**src/rtl/io_scan_sequencer.sv**
```systemverilog
// Steps a bank of IO pins through test patterns, one step per DWELL_TICKS divider ticks.
// Define IO_SCAN_PINGPONG_EN to get an up/down sweep instead of a wrapping one.
module io_scan_sequencer #(
  parameter int unsigned NUM_PINS    = 20,
  parameter int unsigned DWELL_TICKS = 1,
  parameter int unsigned PASSES      = 0
) (
  input  logic                        clk,
  input  logic                        rst_n,
  input  logic                        tick,
  input  logic                        start,
  input  logic                        stop,
  input  logic [1:0]                  mode,
  output logic [NUM_PINS-1:0]         io_out,
  output logic [$clog2(NUM_PINS)-1:0] pin_index,
  output logic [7:0]                  pass_count,
  output logic                        busy,
  output logic                        done
);

  localparam int unsigned IdxW = $clog2(NUM_PINS);
  localparam logic [IdxW-1:0] LastIdx = IdxW'(NUM_PINS - 1);
  localparam logic [7:0] DwellLast  = 8'(DWELL_TICKS - 1);
  localparam logic [7:0] PassTarget = 8'(PASSES);

  typedef enum logic [1:0] {StIdle, StScan, StDone} state_e;

  state_e              state_q;
  logic [7:0]          dwell_q;
  logic [IdxW-1:0]     pin_index_q;
  logic [IdxW-1:0]     pin_index_d;
  logic [7:0]          pass_count_q;
  logic [7:0]          pass_inc;
  logic [NUM_PINS-1:0] io_out_q;
  logic                busy_q;
  logic                done_q;
  logic                step;
  logic                pass_wrap;
  logic                finish;
`ifdef IO_SCAN_PINGPONG_EN
  logic                dir_q;  // 0 = counting up, 1 = counting down
  logic                dir_d;
`endif

  function automatic logic [NUM_PINS-1:0] pattern(input logic [IdxW-1:0] idx,
                                                  input logic [1:0]      m);
    logic [NUM_PINS-1:0] pat;
    pat = '0;
    for (int unsigned b = 0; b < NUM_PINS; b++) begin
      case (m)
        2'd0:    pat[b] = (IdxW'(b) == idx);
        2'd1:    pat[b] = (IdxW'(b) != idx);
        2'd2:    pat[b] = idx[0];
        default: pat[b] = (IdxW'(b) <= idx);
      endcase
    end
    return pat;
  endfunction

  always_comb begin
    step     = tick && (dwell_q == DwellLast);
    pass_inc = (pass_count_q == 8'hFF) ? 8'hFF : pass_count_q + 8'd1;
`ifdef IO_SCAN_PINGPONG_EN
    dir_d     = dir_q;
    pass_wrap = 1'b0;
    if (!dir_q) begin
      if (pin_index_q == LastIdx) begin
        dir_d       = 1'b1;
        pin_index_d = pin_index_q - IdxW'(1);
      end else begin
        pin_index_d = pin_index_q + IdxW'(1);
      end
    end else begin
      pin_index_d = pin_index_q - IdxW'(1);
      // Reaching 0 on the way down closes a pass.
      if (pin_index_q == IdxW'(1)) begin
        dir_d     = 1'b0;
        pass_wrap = 1'b1;
      end
    end
`else
    pass_wrap   = (pin_index_q == LastIdx);
    pin_index_d = pass_wrap ? '0 : pin_index_q + IdxW'(1);
`endif
    finish = pass_wrap && (PASSES != 0) && (pass_inc == PassTarget);
  end

  always_ff @(posedge clk or negedge rst_n) begin
    if (!rst_n) begin
      state_q      <= StIdle;
      dwell_q      <= '0;
      pin_index_q  <= '0;
      pass_count_q <= '0;
      io_out_q     <= '0;
      busy_q       <= 1'b0;
      done_q       <= 1'b0;
`ifdef IO_SCAN_PINGPONG_EN
      dir_q        <= 1'b0;
`endif
    end else begin
      done_q <= 1'b0;
      case (state_q)
        StIdle: begin
          io_out_q <= '0;
          busy_q   <= 1'b0;
          if (start && !stop) begin
            state_q      <= StScan;
            busy_q       <= 1'b1;
            dwell_q      <= '0;
            pin_index_q  <= '0;
            pass_count_q <= '0;
`ifdef IO_SCAN_PINGPONG_EN
            dir_q        <= 1'b0;
`endif
          end
        end
        StScan: begin
          if (stop) begin
            // Abort wins over a coincident tick; index and pass count are held.
            state_q  <= StIdle;
            busy_q   <= 1'b0;
            io_out_q <= '0;
          end else begin
            io_out_q <= pattern(pin_index_q, mode);
            if (step) begin
              dwell_q     <= '0;
              pin_index_q <= pin_index_d;
`ifdef IO_SCAN_PINGPONG_EN
              dir_q       <= dir_d;
`endif
              if (pass_wrap) begin
                pass_count_q <= pass_inc;
              end
              if (finish) begin
                state_q  <= StDone;
                busy_q   <= 1'b0;
                done_q   <= 1'b1;
                io_out_q <= '0;
              end
            end else if (tick) begin
              dwell_q <= dwell_q + 8'd1;
            end
          end
        end
        StDone: begin
          state_q  <= StIdle;
          busy_q   <= 1'b0;
          io_out_q <= '0;
        end
        default: begin
          state_q <= StIdle;
        end
      endcase
    end
  end

  assign io_out     = io_out_q;
  assign pin_index  = pin_index_q;
  assign pass_count = pass_count_q;
  assign busy       = busy_q;
  assign done       = done_q;

endmodule

```
**config.mk**
```make
export PLATFORM = ihp-sg13g2
export DESIGN_NAME = io_scan_sequencer
export DESIGN_NICKNAME = d
export VERILOG_FILES = /design/src/rtl/io_scan_sequencer.sv
export SDC_FILE = /design/constraint.sdc
export NUM_CORES = 1
export LEC_CHECK = 0
export ABC_AREA = 1
export BUFFER_PORTS_ARGS = -buffer_cell sg13g2_buf_2
export CORE_ASPECT_RATIO = 0.5
export CORE_MARGIN = 35
export CORE_UTILIZATION = 35
export CTS_BUF_LIST = sg13g2_buf_8
export DETAILED_ROUTE_END_ITERATION = 6
export SYNTH_ARGS = -nofsm -noshare
export SYNTH_HDL_FRONTEND = slang
export SYNTH_SLANG_ARGS = --single-unit
```
**constraint.sdc**
```tcl
create_clock -name clk -period 1.4 [get_ports clk]
set_input_delay 0.07 -clock clk [delete_from_list [all_inputs] [get_ports clk]]
set_output_delay 0.07 -clock clk [all_outputs]
set_load 0.05 [all_outputs]
```
==> results.cfg <==
[global_routing]
grt_overflow = 0
grt_max_degree = 9
first_global_vias = 2418
antenna_found_initial = 0
grt_pass1_wl_um = 14500
grtUsageTotal = 0.0368

[critical_path]
slowest_stage = dfrbpq_1
crit_type = flop to flop
start_kind = flop
cp_common_cell = nand2_2
arrival_ps = 1270
cp_max_fo = 8
crit_chain = nand2_2 > nor2_2 > nand2_2 > nand2_2 > inv_2 > nor3_2 > inv_4 > nand2_1 > nand2_1
max_stage_delay_ps = 300
crit_path_end_kind = flop
crit_required_ps = 1460
rr_worst_depth = 9

[sta]
fin_skew_ps = 3.61
whs_ps = 138
worst_slack_ps = 187
drv_slew = 0
period_needed_ps = 1210
finalSetupViolations = 0
max_freq_mhz = 824
fin_tns_setup_ps = 0
max-slew-margin-rel = 0.885
drv_fanout = 0
finalHoldViolCount = 0
worst_pin_slew_ps = 289
rsz0062_at_grt = false
post-route-period-util = 0.867

[outcome]
status = complete, no violations

[cts]
cts.sinks = 43
cts_tree = done
clock_path_buffers = 2
postCtsSetupBuffers = 0
post_cts_resize_count = 0
clk_pin_slew_worst_paths_ps = 30
cts_buffers = 9
cts_hold_buf = 0
clock-root-buffer = buf_8
insertion_delay_ps = 170
cts_max_level = 3

[placement]
io_buffers = 40
placed_cell_area_um2 = 4920
dp_hpwl_um = 7680
gp_congestion = 0.488
dp.cells = 384
dp_slack_ps = 200

[synth]
synth.ff_latch_count = 43
ys_top_cells_by_count = 69 x nand2_1, 43 x dfrbpq_1, 38 x a21oi_1
ys_seq_area_frac = 0.473
yosysMostFrequentCell = nand2_1
synth_top_area_cell = dfrbpq_1
yosysUniqueCellTypes = 25
ys.warnings.count = 1
synth-main-ff-cell = dfrbpq_1
syn_nets = 331
synth_top_area_frac = 0.473
syn_area_um2 = 4450
synthCells = 324
avgSynthCellArea_um2 = 13.7
synth.area.top_cells = dfrbpq_1 47%, nand2_1 11%, a21oi_1 7.7%

[cells_and_area]
fill_cells = 773
drive_above_1_share = 0.178
finalNonFillerCells = 398
fin_util = 0.428
postLayoutCellArea_um2 = 5160
layout.nets = 402
area_growth_pct = 15.9
antenna_cells = 0

[floorplanning]
core_um2 = 12000
initial_utilization = 0.369
n_tap_cell = 0
die_h_um = 150
rows = 20
io_pins = 42
die_w_um = 229
die_area_um2 = 34400

[pwr]
leakage_nw = 449
internal_power_mw = 2.40
switching_share = 0.244
ir_worst_vdd_uv = 12400
p_sw_mw = 0.774
power_frac_seq = 0.574
clkPwrFrac = 0.252
power_density_nw_per_um2 = 615
finalPower_mw = 3.18
combPwrFrac = 0.175

[route]
routed_via_density = 5.78
drc_errors = 0
firstDrtPassIters = 4
wl_um = 9480
num_vias = 2300
ant_nets = 0
wl_per_cell_um = 23.8
drt-initial-drc-count = 139

[hold_path]
holdCritPathClass = input port to asynchronous set/reset pin

[run]
drv_cap = 0
cell families (layout without fill, tap and decap cells):
| family | count (synthesis) | in the layout | share of synthesized area |
|---|---|---|---|
| DFF | 43 | 43 | 0.473 |
| other | 1 | 1 | 0.00163 |
| buffers and inverters | 49 | 123 | 0.0770 |
| xor gates and xnor gates | 4 | 4 | 0.0130 |
| AOI/OAI and AO/OA | 68 | 68 | 0.141 |
| and+or+nand+nor | 159 | 159 | 0.294 |
final timing paths:
| check | start | to | slack (ps) |
|---|---|---|---|
| max | pin_index[0] | pass_count[7] | 190 |
| min | rst_n | io_out[6] | 140 |
| max reg2reg | pin_index[0] | pass_count[7] | 190 |
| min reg2reg | dwell_q[7] | dwell_q[7] | 310 |
| max in group asynchronous | rst_n | io_out[3] | 910 |
| min in group clk | stop | busy | 140 |
power groups by stage:
stage	sequential [mW]	clock (mW)	combinational, mW
finish	1.82	0.799	0.555
detailed placement	1.84	0	0.551
global route	1.83	0.853	0.602
floorplan	1.91	0	0.331
CTS	1.82	0.818	0.552
global placement	1.83	0	0.554
sequential cells by signal (all words and copies together) (netlist names):
| signal | flops |
|---|---|
| busy | 1 |
| dwell_q | 8 |
| io_out | 20 |
| pass_count | 8 |
| pin_index | 5 |
| state_q | 1 |
critical path, delay by kind of cell (launching register included):
kind          cells  cell delay, ps
buf+inv           2             130
flops             1             300
simple gates      7             690
layer usage:
metal | vias to the layer above | wire, µm | track usage | share of wire
Metal1 | 1223 | - | - | -
Metal2 | 1043 | 5140 | 0.0895 | 0.54
Metal3 | 32 | 4150 | 0.0607 | 0.44
Metal4 | 2 | 177 | 0 | 0.019
Metal5 | - | 18 | 0 | 0.0019
layout by cell type (no fill, tap or decap), drive strengths merged:
cell,count
xnor2,4
nand3,16
buf,76
nor3,10
nor2,44
dfrbpq,43
nand4,3
nor4,3
a21oi,38
nand2,74
a21o,2
nand2b,5
inv,47
nor2b,4
o21ai,26
tielo,1
a22oi,2
cell type report:
type	instances	area [µm²]	share of cell area
tie	1	7.26	0.00141
timing repair buffer	67	561	0.109
inverter	42	252	0.0489
clock buffer	9	212	0.0411
sequential	43	2110	0.408
multi-input combinational	231	1990	0.386
clock inverter	5	27.2	0.00527
Note: power is estimated with default switching activity, not from simulation.
